### src/rtl/regfile_write_arbiter_pkg.sv
// Shared definitions for the register-file write-port controller:
// controller state encoding, default geometry and the idle enable pattern.
package regfile_write_arbiter_pkg;

    // Default bank geometry (overridable per instance)
    localparam int NUM_REGS_DEF = 16;
    localparam int ADDR_W_DEF   = 4;
    localparam int DATA_W_DEF   = 32;

    // Widest bank the idle constant covers (ADDR_W up to 8)
    localparam int MAX_REGS = 256;

    // Idle pattern for the active-low per-register enables: nothing selected
    localparam logic [MAX_REGS-1:0] REG_E_N_IDLE = {MAX_REGS{1'b1}};

    // Controller states: clear sweep after reset / clear_req, then normal writes
    typedef enum logic [0:0] {
        ST_SWEEP = 1'b0,
        ST_RUN   = 1'b1
    } state_e;

endpackage

### src/rtl/regfile_write_arbiter_rr_arbiter2.sv
// Two-input round-robin grant. A lone request is always granted; when both
// request, the pointer picks the winner. After an accepted grant the pointer
// moves to the other requester so the loser wins next time.
module rr_arbiter2 (
    input  logic       clk_i,
    input  logic       rst_ni,
    input  logic       en_i,
    input  logic [1:0] req_i,
    output logic [1:0] gnt_o
);

    logic ptr_q;
    logic ptr_d;

    // Grant selection: gated by en_i, ties broken by the pointer
    always_comb begin
        gnt_o = 2'b00;
        if (en_i) begin
            case (req_i)
                2'b01:   gnt_o = 2'b01;
                2'b10:   gnt_o = 2'b10;
                2'b11:   gnt_o = ptr_q ? 2'b10 : 2'b01;
                default: gnt_o = 2'b00;
            endcase
        end else begin
            gnt_o = 2'b00;
        end
    end

    // Pointer advance: a grant always implies an accepted transfer
    always_comb begin
        ptr_d = ptr_q;
        if (gnt_o[0]) begin
            ptr_d = 1'b1;
        end else if (gnt_o[1]) begin
            ptr_d = 1'b0;
        end else begin
            ptr_d = ptr_q;
        end
    end

    // Pointer register; requester 0 is favoured out of reset
    always_ff @(posedge clk_i or negedge rst_ni) begin
        if (!rst_ni) begin
            ptr_q <= 1'b0;
        end else begin
            ptr_q <= ptr_d;
        end
    end

endmodule

### src/rtl/regfile_write_arbiter.sv
// Sole owner of the register-file write port. Out of reset (or on clear_req)
// it walks a clear through every register one per cycle, then arbitrates
// the ALU (wb0) and load (wb1) writeback streams round-robin. All bank
// controls are registered; the ready handshakes are combinational.
module regfile_write_arbiter
    import regfile_write_arbiter_pkg::*;
#(
    parameter int NUM_REGS = NUM_REGS_DEF,
    parameter int ADDR_W   = ADDR_W_DEF,
    parameter int DATA_W   = DATA_W_DEF
) (
    input  logic                clk,
    input  logic                clr,
    input  logic                wb0_valid,
    input  logic [ADDR_W-1:0]   wb0_addr,
    input  logic [DATA_W-1:0]   wb0_data,
    output logic                wb0_ready,
    input  logic                wb1_valid,
    input  logic [ADDR_W-1:0]   wb1_addr,
    input  logic [DATA_W-1:0]   wb1_data,
    output logic                wb1_ready,
    input  logic                clear_req,
    output logic [NUM_REGS-1:0] reg_E_n,
    output logic                reg_clr_n,
    output logic [DATA_W-1:0]   reg_D,
    output logic                init_done
);

    // Sweep index must be able to hold NUM_REGS itself (the "sweep finished" value)
    localparam int               IDX_W     = $clog2(NUM_REGS + 1);
    localparam logic [IDX_W-1:0] SWEEP_END = IDX_W'(NUM_REGS);
    localparam logic [NUM_REGS-1:0] E_N_IDLE = REG_E_N_IDLE[NUM_REGS-1:0];

    state_e               state_q, state_d;
    logic [IDX_W-1:0]     idx_q, idx_d;
    logic [NUM_REGS-1:0]  e_n_q, e_n_d;
    logic                 clr_n_q, clr_n_d;
    logic [DATA_W-1:0]    data_q, data_d;
    logic                 init_done_q, init_done_d;

    logic                 arb_en_s;
    logic [1:0]           gnt_s;

    // One-hot active-low select; out-of-range addresses select nothing
    function automatic logic [NUM_REGS-1:0] dec_n(input logic [31:0] sel);
        logic [NUM_REGS-1:0] v;
        v = E_N_IDLE;
        for (int i = 0; i < NUM_REGS; i++) begin
            if (sel == 32'(i)) begin
                v[i] = 1'b0;
            end else begin
                v[i] = 1'b1;
            end
        end
        return v;
    endfunction

    // A clear request in RUN pre-empts any grant in the same cycle
    assign arb_en_s = (state_q == ST_RUN) && !clear_req;

    rr_arbiter2 u_rr (
        .clk_i  (clk),
        .rst_ni (clr),
        .en_i   (arb_en_s),
        .req_i  ({wb1_valid, wb0_valid}),
        .gnt_o  (gnt_s)
    );

    assign wb0_ready = gnt_s[0];
    assign wb1_ready = gnt_s[1];

    // Next-state and next-output logic for sweep and write arbitration
    always_comb begin
        state_d     = state_q;
        idx_d       = idx_q;
        e_n_d       = E_N_IDLE;
        clr_n_d     = 1'b1;
        data_d      = data_q;
        init_done_d = init_done_q;
        case (state_q)
            ST_SWEEP: begin
                if (idx_q != SWEEP_END) begin
                    e_n_d   = dec_n(32'(idx_q));
                    clr_n_d = 1'b0;
                    data_d  = {DATA_W{1'b0}};
                    idx_d   = idx_q + IDX_W'(1);
                end else begin
                    state_d     = ST_RUN;
                    init_done_d = 1'b1;
                end
            end
            ST_RUN: begin
                if (clear_req) begin
                    state_d     = ST_SWEEP;
                    idx_d       = {IDX_W{1'b0}};
                    init_done_d = 1'b0;
                end else if (gnt_s[0]) begin
                    e_n_d  = dec_n(32'(wb0_addr));
                    data_d = wb0_data;
                end else if (gnt_s[1]) begin
                    e_n_d  = dec_n(32'(wb1_addr));
                    data_d = wb1_data;
                end else begin
                    e_n_d = E_N_IDLE;
                end
            end
            default: begin
                state_d     = ST_SWEEP;
                idx_d       = {IDX_W{1'b0}};
                init_done_d = 1'b0;
            end
        endcase
    end

    // State and registered bank controls; reset forces everything idle at once
    always_ff @(posedge clk or negedge clr) begin
        if (!clr) begin
            state_q     <= ST_SWEEP;
            idx_q       <= {IDX_W{1'b0}};
            e_n_q       <= E_N_IDLE;
            clr_n_q     <= 1'b1;
            data_q      <= {DATA_W{1'b0}};
            init_done_q <= 1'b0;
        end else begin
            state_q     <= state_d;
            idx_q       <= idx_d;
            e_n_q       <= e_n_d;
            clr_n_q     <= clr_n_d;
            data_q      <= data_d;
            init_done_q <= init_done_d;
        end
    end

    assign reg_E_n   = e_n_q;
    assign reg_clr_n = clr_n_q;
    assign reg_D     = data_q;
    assign init_done = init_done_q;

endmodule

### config.mk
export PLATFORM = asap7
export DESIGN_NAME = regfile_write_arbiter
export DESIGN_NICKNAME = d
export VERILOG_FILES = /design/src/rtl/regfile_write_arbiter_pkg.sv /design/src/rtl/regfile_write_arbiter_rr_arbiter2.sv /design/src/rtl/regfile_write_arbiter.sv
export SDC_FILE = /design/constraint.sdc
export NUM_CORES = 1
export LEC_CHECK = 0
export BUFFER_PORTS_ARGS = -buffer_cell BUFx3_ASAP7_75t_R
export CORE_MARGIN = 2
export CORE_UTILIZATION = 45
export CORNER = WC
export CTS_CLUSTER_SIZE = 25
export DETAILED_ROUTE_END_ITERATION = 8
export PLACE_DENSITY = 0.72
export REMOVE_ABC_BUFFERS = 1
export SLEW_MARGIN = 20
export SYNTH_ARGS = -nofsm -noshare
export SYNTH_HDL_FRONTEND = slang
export SYNTH_SLANG_ARGS = --single-unit
### constraint.sdc
# times in ps, capacitances in fF
create_clock -name clk -period 462 [get_ports clk]
set_input_delay 23.1 -clock clk [delete_from_list [all_inputs] [get_ports clk]]
set_output_delay 23.1 -clock clk [all_outputs]
set_load 3 [all_outputs]
==> results.txt, run 1 <==
----------------------------------------------------
[Detailed routing]
  Routed via count divided by cell count ... around 6.7
  Average wire per cell in the routed design ... around 2.1 um
  Post-Route WL ... between 1000 and 1500 um
  DR vias ... about 4400
  Router iterations before antenna repair ... 4
  M4 routed wirelength ... 197 um
  Detailed-routing wirelength on M2 ... approximately 400 um
  M3 wire len ... roughly 630 um
  Number of design rule violations left after detail routing ... 0
  Number of DRC violations after detailed-routing iteration 0 ... roughly 170
  Detail Route Antenna Nets ... 0

[Worst setup path]
  Number of cells traversed by the worst register-to-register path ... 6
  Critical path start-end classification ... reg2out
  FF-to-FF Start ... state_q
  Data required time of the worst path ... ~440 ps
  CP Capture Type ... output pin
  Longest individual stage delay on the worst path ... ~100 ps
  FF-to-FF setup slack ... ~41 ps
  Reg-to-reg critical path endpoint ... reg_D[11]
  Critical path launch point type ... register
  Max Fanout on Critical Path ... 24
  Crit-path slowest cell ... DFFASRHQNx1_ASAP7_75t_R
  Cell type group with the largest total delay on the critical path ... buffers and inverters
  Critical path cell sequence ... OR2x6, AO211x2, INVx3, BUFx12f, BUFx3
  Worst path buffer plus inverter count ... 3
  Crit path DAT ... between 400 and 500 ps

[Place]
  Final weighted congestion in routability-driven placement ... 0.613
  Hpwl dp ... 978 um
  Area after detailed placement ... between 50 and 60 um2
  Quantity of I/O buffers inserted on ports ... about 130

[STA]
  Number of failing hold endpoints at the final stage ... 0
  Min Clock Period, post-route ... approximately 440 ps
  Unrepaired setup endpoints after global routing ... no
  Crit share post-route ... 0.946
  Slew at the pin closest to its max-slew limit ... 199 ps
  Total negative setup slack ... 0 ps
  Final slew viol count ... 0
  Max Freq ... 2.29 GHz
  Fin Clk Skew ... approximately 8.2 ps
  Remaining max-slew budget at the tightest pin ... 0.378
  Final setup violation count ... 0

[Die]
  Initial Util ... 0.467
  Core area ... roughly 97 um2
  Width of the die ... between 10 and 15 um
  Boundary pin count ... 129
  Die area ... 196 um2
  Rows ... 36
  Height of the die ... between 10 and 15 um

[Clocking]
  Clock root buffer ... BUFx2_ASAP7_75t_R
  Worst-path clk slew ... between 40 and 50 ps
  Number of buffers added by the clock tree synthesis step ... 9
  Insertion delay of the later-clocked pin in the worst-skew pair ... just over 90 ps
  Depth of the CTS H-tree ... 3
  Clock tree from TritonCTS ... done
  Maximum root-to-sink buffer count ... 2
  Sink Count ... between 50 and 60

[Worst hold path]
  Hold wc startpoint ... wb0_addr[3]
  End point of the most critical hold path ... reg_E_n[15]
  Hold Crit Class ... in2reg
  Hold path depth ... 4

[Final layout]
  Share of post-route cells with drive strength above 1 ... 0.462
  Layout Area Growth over Synthesis ... 48.7%
  Non-Filler Cell Area, Final ... between 60 and 70 um2
  Total Nets Final ... 660
  Utilization after layout ... 0.695
  Inserted Diodes ... 0

[Synthesis]
  Cell taking the most area after synthesis ... DFFASRHQNx1_ASAP7_75t_R
  Total standard cell area after synthesis ... 45.1 um2
  Total of warnings raised by yosys ... 1
  Synthesized area per cell ... roughly 0.14 um2
  Share of async-settable or async-resettable flops after synthesis ... 1.00
  Post-synth top cells ... INVx1_ASAP7_75t_R, DFFASRHQNx1_ASAP7_75t_R, AO21x1_ASAP7_75t_R
  Number of synthesized register bits ... 57
  Syn Inst Count ... between 300 and 400
  Distinct cells, synth ... 25
  Synth top area share ... 0.479
  Seq/Total Area, Yosys ... 0.479
  Main synth FF type ... DFFASRHQNx1_ASAP7_75t_R
  Most repeated cell in the gate-level netlist after synthesis ... INVx1_ASAP7_75t_R
  Top area cells in the synthesized netlist ... DFFASRHQNx1_ASAP7_75t_R, AO32x1_ASAP7_75t_R, AO21x1_ASAP7_75t_R, INVx1_ASAP7_75t_R, AND3x1_ASAP7_75t_R

[Pwr]
  Total power per unit cell area ... roughly 8000 nW/um2
  Worst-case vdd ir drop ... around 0.0028 V
  Cell leakage power ... roughly 800 nW
  Overall power of the completed layout ... 534 uW

[GRT]
  Via count of the first global-routing pass ... between 4000 and 5000
  Wire length of the first global-routing pass ... about 2100 um
  Total congestion overflow after global routing ... 0
  Global-route total usage across every layer ... 0.0853
  Maximum number of pins on one net before global-route repair ... 34

[Job]
  Max-cap violations ... 0

[Run status]
  Status ... completed

----------------------------------------------------
-- per-stage QoR --
step / hold slack (ps) / worst slack (ps) / instances
2_1_floorplan: -19.7 / -231 / 355
3_3_place_gp: 46.7 / 61.8 / 567
3_5_place_dp: 47.9 / 54.7 / 567
4_1_cts: 1.53 / 2.25 / 658
5_1_grt: 2.19 / 10.5 / 659
6_report: 8.01 / 25.1 / 659
-- where the power goes --
group | internal [mW] | switching, mW | leakage, nW
Combinational | 0.133 | 0.151 | 641
Sequential | 0.153 | 0.0125 | 131
Clock | 0.0430 | 0.0404 | 25.6
-- metal layers --
layer | vias up | GRT usage
M3 | 405 | 0.160
M2 | 2285 | 0.166
M5 | 2 | 0.0552
M4 | 114 | 0.0408
M7 | - | 0
M1 | 1603 | -
M6 | 0 | 0
-- placed cells by master, fill, tap and decap left out, types with 11 or more instances in the layout --
cell type / n
AND3x1_ASAP7_75t_R: 33
BUFx3_ASAP7_75t_R: 130
TIEHIx1_ASAP7_75t_R: 57
OR3x1_ASAP7_75t_R: 19
DFFASRHQNx1_ASAP7_75t_R: 57
INVx1_ASAP7_75t_R: 67
OA222x2_ASAP7_75t_R: 14
BUFx2_ASAP7_75t_R: 95
OR2x2_ASAP7_75t_R: 11
AO32x1_ASAP7_75t_R: 33
AO21x1_ASAP7_75t_R: 35
-- repair_timing --
action,4_1_cts,5_1_grt
setup buffers,1,0
resized for setup,0,2
endpoints found under the setup margin,1,1
hold buffers,75,1
endpoints found under the hold margin,70,1
-- flip-flops by register name, indices dropped and copies added (netlist names) --
signal / cells
init_done: 1
state_q: 1
reg_clr_n: 1
reg_D: 32
u_rr.ptr_q: 1
idx_q: 5
reg_E_n: 16
-- logic make-up (layout without fill, tap and decap cells) --
group,Yosys count,count (layout),share of synthesized area
buffers and inverters,92,300,0.113
other,1,57,0.000970
and+or+nand+nor,77,77,0.152
DFF,57,57,0.479
xor gates and xnor gates,3,3,0.0107
AOI/OAI and AO/OA,93,93,0.245
-- worst max path at each step --
| stage | startpoint | to | slack [ps] | cells past startpoint |
|---|---|---|---|---|
| 2_1_floorplan | state_q | reg_D[0] | -231 | 4 |
| 3_3_place_gp | state_q | reg_D[23] | 62 | 6 |
| 3_5_place_dp | state_q | reg_D[30] | 55 | 6 |
| 4_1_cts | state_q | wb0_ready | 2 | 5 |
| 5_1_grt | state_q | wb0_ready | 11 | 5 |
| 6_report | state_q | wb0_ready | 25 | 5 |
-- area by class of cell --
class / instances / area (um2)
Clock buffer: 14 / 1.49
Timing Repair Buffer: 217 / 17.9
Inverter: 68 / 3.00
Sequential cell: 57 / 21.6
Tie cell: 57 / 2.49
Clock inverter: 1 / 0.0729
Tap cell: 72 / 2.10
Multi-Input combinational cell: 173 / 18.4
Fill cell: 518 / 29.5
-- worst min-delay path, cell delays in order --
cell and delay, ps:
BUFx2_ASAP7_75t_R 19, BUFx3_ASAP7_75t_R 24, NAND2x1_ASAP7_75t_R 16, OA221x2_ASAP7_75t_R 46
(Power assumes the default switching activity.)
==> run 2: changes to the inputs <==
--- a/config.mk
+++ b/config.mk
@@ -11,6 +11,7 @@
 export CORNER = WC
 export CTS_CLUSTER_SIZE = 25
 export DETAILED_ROUTE_END_ITERATION = 8
+export MAX_ROUTING_LAYER = M5
 export PLACE_DENSITY = 0.72
 export REMOVE_ABC_BUFFERS = 1
 export SLEW_MARGIN = 20
==> run 2 against run 1 <==
Compared with the run above:
- via count shrank 0.91%
- final cell count shrank 0.15%
- hold slack gained 1.6 ps
- first-iteration DRC count shrank 41%
- critical endpoint unchanged
==> results.txt, run 2 (same netlist as run 1, synthesis figures left out) <==
----------------------------------------------------
[Run status]
  Status ... completed (unchanged)

[Pwr]
  Worst-case vdd ir drop ... 0.00281 V (was 0.00284 V)
  Cell leakage power ... 796 nW (was 797 nW)
  Total power per unit cell area ... 7940 nW/um2 (was 7960 nW/um2)

[Worst setup path]
  Crit path DAT ... 419 ps (was 414 ps)
  End of the critical path ... wb0_ready (unchanged)
  Number of cells traversed by the worst register-to-register path ... 7 (was 6)
  CP startpoint ... state_q (unchanged)
  Max Fanout on Critical Path ... 24 (unchanged)
  Data required time of the worst path ... 439 ps (about the same)
  Critical path launch point type ... register (unchanged)
  FF-to-FF setup slack ... 42 ps (was 41 ps)
  Reg-to-reg critical path endpoint ... reg_D[23] (was reg_D[11])
  FF-to-FF Start ... state_q (unchanged)
  Critical path cell sequence ... OR2x6, AO211x2, INVx3, BUFx12f, BUFx3 (unchanged)
  Critical path start-end classification ... reg2out (unchanged)
  Crit-path slowest cell ... DFFASRHQNx1_ASAP7_75t_R (unchanged)
  CP Capture Type ... output pin (unchanged)
  Longest individual stage delay on the worst path ... 110 ps (was 105 ps)

[Final layout]
  Layout Area Growth over Synthesis ... 48.5% (was 48.7%)
  Flip-flop count of the largest register after layout ... 32 (unchanged)
  Total Nets Final ... 659 (was 660)
  Inserted Diodes ... 0 (unchanged)
  Commonest non-fill, non-tap cells in the layout ... BUFx3_ASAP7_75t_R, BUFx2_ASAP7_75t_R, INVx1_ASAP7_75t_R (unchanged)
  Most common library cell in the layout ignoring fill and taps ... BUFx3_ASAP7_75t_R (unchanged)
  Share of post-route cells with drive strength above 1 ... 0.461 (was 0.462)
  Final standard cell count with taps included and fillers excluded ... 658 (was 659)

[Die]
  Initial Util ... 0.467 (unchanged)
  Boundary pin count ... 129 (unchanged)
  Core area ... 96.6 um2 (unchanged)
  Die area ... 196 um2 (unchanged)
  Height of the die ... 14.0 um (unchanged)
  Width of the die ... 14.0 um (unchanged)
  Rows ... 36 (unchanged)

[Detailed routing]
  M4 routed wirelength ... 194 um (was 197 um)
  Router iterations before antenna repair ... 4 (unchanged)
  Routed via count divided by cell count ... 6.64 (was 6.69)
  Detail Route Antenna Nets ... 0 (unchanged)
  DR vias ... 4369 (was 4409)
  Average wire per cell in the routed design ... 2.07 um (was 2.11 um)
  M3 wire len ... 609 um (was 630 um)
  Post-Route WL ... 1360 um (was 1390 um)
  Number of DRC violations after detailed-routing iteration 0 ... 102 (was 172)
  Detailed-routing wirelength on M2 ... 404 um (was 412 um)
  Number of design rule violations left after detail routing ... 0 (unchanged)

[Clocking]
  # Post-CTS Setup Buffers ... 0 (was 1)
  Clock root buffer ... BUFx2_ASAP7_75t_R (unchanged)
  Insertion delay of the later-clocked pin in the worst-skew pair ... 90 ps (was 91 ps)
  Worst-path clk slew ... 48 ps (was 45 ps)
  Number of buffers added by the clock tree synthesis step ... 9 (unchanged)
  Sink Count ... 57 (unchanged)
  Clock tree from TritonCTS ... done (unchanged)
  Depth of the CTS H-tree ... 3 (unchanged)
  Maximum root-to-sink buffer count ... 2 (unchanged)

[Worst hold path]
  Hold Crit Class ... in2reg (unchanged)

[Place]
  Post-placement setup slack ... 54.3 ps (was 54.7 ps)
  Final weighted congestion in routability-driven placement ... 0.704 (was 0.613)
  Hpwl dp ... 971 um (was 978 um)
  Quantity of I/O buffers inserted on ports ... 128 (unchanged)
  Total placed cells including tap cells ... 567 (unchanged)

[GRT]
  Global Route M3 Usage ... 0.155 (was 0.160)
  Maximum number of pins on one net before global-route repair ... 34 (unchanged)
  Wire length of the first global-routing pass ... 2090 um (was 2150 um)
  Via count of the first global-routing pass ... 4171 (was 4131)
  Routing usage on M4 ... 0.0374 (was 0.0408)
  M2 usage ... 0.165 (was 0.166)
  Routing layer with the top usage in global route ... M2 (unchanged)
  Total congestion overflow after global routing ... 0 (unchanged)
  Global-route total usage across every layer ... 0.108 (was 0.0853)

[STA]
  Number of failing hold endpoints at the final stage ... 0 (unchanged)
  Min Clock Period, post-route ... 442 ps (was 437 ps)
  Final setup violation count ... 0 (unchanged)
  Crit share post-route ... 0.958 (was 0.946)
  Slew at the pin closest to its max-slew limit ... 200 ps (was 199 ps)
  Fin Clk Skew ... 8.47 ps (was 8.23 ps)
  Remaining max-slew budget at the tightest pin ... 0.374 (was 0.378)
  Final worst setup slack ... 19.6 ps (was 25.1 ps)
  Max Freq ... 2.26 GHz (was 2.29 GHz)
  Unrepaired setup endpoints after global routing ... no (unchanged)
  Final slew viol count ... 0 (unchanged)

[Job]
  Max-cap violations ... 0 (unchanged)

----------------------------------------------------
-- run 2: worst min-delay path by stage --
stage / cells past startpoint / to / from
finish: 4 / reg_D[17] / wb1_data[17]
global route: 4 / reg_E_n[15] / wb0_addr[2]
CTS: 4 / reg_E_n[2] / wb0_addr[1]
detailed placement: 1 / reg_D[5] / clr
global placement: 1 / reg_D[5] / clr
floorplan: 0 / reg_E_n[0] / clr
-- run 2: final cells by class --
cell class | instances | area (um2)
fillers | 514 | 29.6
clock buffers | 14 | 1.46
tie cells | 57 | 2.49
flip-flops and latches | 57 | 21.6
inverters | 68 | 3.00
multi-input cells | 173 | 18.4
clock inverters | 1 | 0.0875
repair buffers | 216 | 17.9
well taps | 72 | 2.10
-- run 2: per-stage QoR --
step            util  total power, mW  setup TNS (ps)  hold slack (ps)  cell area (um2)
6_report       0.694            0.532               0             9.59             67.0
3_5_place_dp   0.619            0.433               0             47.6             59.8
5_1_grt        0.694            0.552               0             1.62             67.0
4_1_cts        0.692            0.531               0             2.07             66.8
2_1_floorplan      -            0.337           -7792            -19.7             45.5
3_3_place_gp   0.619            0.431               0             46.7             59.8
-- run 2: metal layers --
| layer | vias up | part of all wire |
|---|---|---|
| M1 | 1601 | - |
| M2 | 2266 | 0.30 |
| M3 | 389 | 0.45 |
| M4 | 113 | 0.14 |
| M5 | 0 | 0.11 |
| M6 | 0 | 0 |
| M7 | - | 0 |
-- run 2: repair_timing --
item | in CTS | in global routing
hold buffers | 75 | 1
hold endpoints to repair | 70 | 2
endpoints found under the setup margin | 1 | 1
pin swaps | 0 | 0
gates resized for setup | 1 | 1
-- run 2: where the power goes --
part	internal [mW]	switching [mW]	total (mW)
Clock	0.0418	0.0402	0.0820
Sequential	0.153	0.0127	0.166
Combinational	0.133	0.151	0.284
Total	0.328	0.204	0.532
-- run 2: critical path: cells and delay by family (launching register included) --
kind,cells,cell delay [ps]
AND/OR/NAND/NOR,1,51
AO/OA/AOI/OAI,1,50
buffers and inverters,3,116
flip-flops,1,110
==> run 3: changes to the inputs <==
--- a/config.mk
+++ b/config.mk
@@ -6,6 +6,7 @@
 export NUM_CORES = 1
 export LEC_CHECK = 0
 export BUFFER_PORTS_ARGS = -buffer_cell BUFx3_ASAP7_75t_R
+export CORE_ASPECT_RATIO = 0.7
 export CORE_MARGIN = 2
 export CORE_UTILIZATION = 45
 export CORNER = WC
==> constraint.sdc (replaced) <==
# times in ps, capacitances in fF
create_clock -name clk -period 430 [get_ports clk]
set_input_delay 21.5 -clock clk [delete_from_list [all_inputs] [get_ports clk]]
set_output_delay 21.5 -clock clk [all_outputs]
set_load 3 [all_outputs]
==> run 3 against run 2 <==
Compared with the run above:
- hold slack got worse by 2.6 ps
- register-to-register slack worse by 20 ps
- clock skew is 3.3 ps lower
- utilization rose by 0.42 points
- via count is 0.73% lower
- setup slack got worse by 4.2 ps
- non-clock buffer count did not move
==> results.txt, run 3 (same netlist as run 1, synthesis figures left out) <==
----------------------------------------------------
[STA]
  Remaining max-slew budget at the tightest pin ... 0.516 (was 0.374)
  Final slew viol count ... 0 (unchanged)
  Min Clock Period, post-route ... 415 ps
  Final worst setup slack ... 15.4 ps (was 19.6 ps)
  Slew at the pin closest to its max-slew limit ... 155 ps (was 200 ps)
  Fin Clk Skew ... 5.16 ps (was 8.47 ps)
  Crit share post-route ... 0.964
  Hold WS ... 6.97 ps (was 9.59 ps)
  Final setup violation count ... 0 (unchanged)
  Unrepaired setup endpoints after global routing ... no (unchanged)
  Max Freq ... approximately 2.4 GHz
  Number of failing hold endpoints at the final stage ... 0 (unchanged)

[GRT]
  Wire length of the first global-routing pass ... 2060 um (was 2090 um)
  Global-route total usage across every layer ... 0.107 (was 0.108)
  Total congestion overflow after global routing ... 0 (unchanged)
  Via count of the first global-routing pass ... 4093 (was 4171)
  Maximum number of pins on one net before global-route repair ... 34 (unchanged)

[Place]
  Final weighted congestion in routability-driven placement ... 0.621 (was 0.704)
  Area after detailed placement ... 59.4 um2 (was 59.8 um2)
  Hpwl dp ... 983 um (was 971 um)
  Post-placement setup slack ... 16.7 ps (was 54.3 ps)
  Quantity of I/O buffers inserted on ports ... 128 (unchanged)

[Worst setup path]
  Crit-path slowest cell ... DFFASRHQNx1_ASAP7_75t_R (unchanged)
  CP Capture Type ... output pin (unchanged)
  CP startpoint ... state_q (unchanged)
  Worst path buffer plus inverter count ... 3 (unchanged)
  Critical path launch point type ... register (unchanged)
  Reg-to-reg critical path endpoint ... reg_D[25] (was reg_D[23])
  Crit path DAT ... 393 ps (was 419 ps)
  Max Fanout on Critical Path ... 25 (was 24)
  FF-to-FF Start ... state_q (unchanged)
  Number of cells traversed by the worst register-to-register path ... 6 (was 7)
  FF-to-FF setup slack ... 22 ps (was 42 ps)
  Critical path start-end classification ... reg2out (unchanged)
  Longest individual stage delay on the worst path ... 101 ps (was 110 ps)
  Cell type group with the largest total delay on the critical path ... flip-flops (was buffers and inverters)
  Critical path cell sequence ... OR2x6, AO211x2, INVx4, BUFx12f, BUFx3 (was OR2x6, AO211x2, INVx3, BUFx12f, BUFx3)
  Data required time of the worst path ... 409 ps (was 439 ps)

[Detailed routing]
  Number of design rule violations left after detail routing ... 0 (unchanged)
  M3 wire len ... 599 um (was 609 um)
  Post-Route WL ... 1340 um (was 1360 um)
  Highest routed metal layer ... M5 (unchanged)
  Detail Route Antenna Nets ... 0 (unchanged)
  DR vias ... 4337 (was 4369)
  Detailed-routing wirelength on M2 ... 453 um (was 404 um)
  Number of DRC violations after detailed-routing iteration 0 ... 161 (was 102)
  Router iterations before antenna repair ... 4 (unchanged)
  Routed via count divided by cell count ... 6.71 (was 6.64)
  M4 routed wirelength ... 160 um (was 194 um)
  Average wire per cell in the routed design ... 2.07 um (about the same)

[Pwr]
  Worst-case vdd ir drop ... 0.00301 V (was 0.00281 V)
  Total power per unit cell area ... 8630 nW/um2 (was 7940 nW/um2)
  Cell leakage power ... 786 nW (was 796 nW)

[Die]
  Die area ... 198 um2 (was 196 um2)
  Boundary pin count ... 129 (unchanged)
  Height of the die ... 12.4 um (was 14.0 um)
  Core area ... 96.2 um2 (was 96.6 um2)
  Initial Util ... 0.469 (was 0.467)
  Rows ... 30 (was 36)
  Width of the die ... 16.0 um (was 14.0 um)

[Job]
  Max-cap violations ... 0 (unchanged)

[Final layout]
  Flip-flop count of the largest register after layout ... 32 (unchanged)
  Layout Area Growth over Synthesis ... 48.9% (was 48.5%)
  Filler cell count ... 471 (was 514)
  Share of post-route cells with drive strength above 1 ... 0.461 (unchanged)
  Utilization after layout ... 0.698 (was 0.694)
  Total Nets Final ... 659 (unchanged)
  Commonest non-fill, non-tap cells in the layout ... BUFx3_ASAP7_75t_R, BUFx2_ASAP7_75t_R, INVx1_ASAP7_75t_R (unchanged)
  Most common library cell in the layout ignoring fill and taps ... BUFx3_ASAP7_75t_R (unchanged)
  Inserted Diodes ... 0 (unchanged)
  Non-Filler Cell Area, Final ... 67.2 um2 (was 67.0 um2)

[Worst hold path]
  Hold Crit Class ... in2reg (unchanged)
  Hold wc startpoint ... wb0_addr[2] (was wb1_data[17])
  Hold path depth ... 4 (unchanged)
  End point of the most critical hold path ... reg_E_n[7] (was reg_D[17])

[Clocking]
  Worst-path clk slew ... 30 ps (was 48 ps)
  Maximum root-to-sink buffer count ... 2 (unchanged)
  Clock root buffer ... BUFx4_ASAP7_75t_R (was BUFx2_ASAP7_75t_R)
  Depth of the CTS H-tree ... 3 (unchanged)
  Clock tree from TritonCTS ... done (unchanged)
  Insertion delay of the later-clocked pin in the worst-skew pair ... 89 ps (was 90 ps)
  Number of buffers added by the clock tree synthesis step ... 9 (unchanged)
  Sink Count ... 57 (unchanged)

[Run status]
  Status ... completed (unchanged)

----------------------------------------------------
[run 3: changes by cell type in the layout (fill, tap and decap cells not counted)]
cell                before  now
BUFx2_ASAP7_75t_R       94   80
BUFx4_ASAP7_75t_R        0    9
BUFx3_ASAP7_75t_R      130  132
BUFx4f_ASAP7_75t_R       0    1
BUFx6f_ASAP7_75t_R       0    1
BUFx8_ASAP7_75t_R        3    4
[run 3: final cells by class]
type | count | area, um2 | area share
timing repair buffer | 216 | 18.0 | 0.268
clock buffer | 14 | 1.82 | 0.0271
clock inverter | 1 | 0.0729 | 0.00109
sequential | 57 | 21.6 | 0.322
multi-input combinational | 173 | 18.4 | 0.274
tap | 60 | 1.75 | 0.0260
tie | 57 | 2.49 | 0.0371
inverter | 68 | 3.02 | 0.0449
[run 3: how the worst max path moves through the flow]
stage / end / slack, ps / cells past startpoint
global route: wb0_ready / 3 / 5
global placement: reg_D[16] / 23 / 5
CTS: reg_D[16] / 12 / 5
detailed placement: reg_D[16] / 17 / 5
finish: wb0_ready / 15 / 5
floorplan: reg_D[0] / -263 / 4
[run 3: repair_timing]
item,in CTS,in global routing
hold buffers,75,0
setup buffers,2,0
gates resized for setup,3,3
endpoints found under the setup margin,1,32
endpoints found under the hold margin,81,0
[run 3: metal layers]
metal	track usage	vias up
M7	-	-
M6	-	0
M5	0.0463	0
M4	0.0395	102
M3	0.154	364
M2	0.165	2270
M1	-	1601
[run 3: per-stage QoR]
| stage | std cells | TNS, ps | power [mW] |
|---|---|---|---|
| 6_report | 646 | 0 | 0.579 |
| 5_1_grt | 646 | 0 | 0.601 |
| 3_3_place_gp | 554 | 0 | 0.463 |
| 4_1_cts | 646 | 0 | 0.581 |
| 3_5_place_dp | 554 | 0 | 0.466 |
| 2_1_floorplan | 355 | -9433 | 0.362 |
[run 3: report_power, final]
part           switching, mW  total [mW]  internal, mW
clock network         0.0437       0.106        0.0619
registers             0.0134       0.179         0.165
logic                  0.159       0.295         0.135
[run 3: worst reg2reg max path, delay by kind of cell (launching register included)]
family	cells	stage delay [ps]
AND/OR/NAND/NOR	1	60
buffers and inverters	3	152
flip-flops	1	101
AO/OA/AOI/OAI	2	65
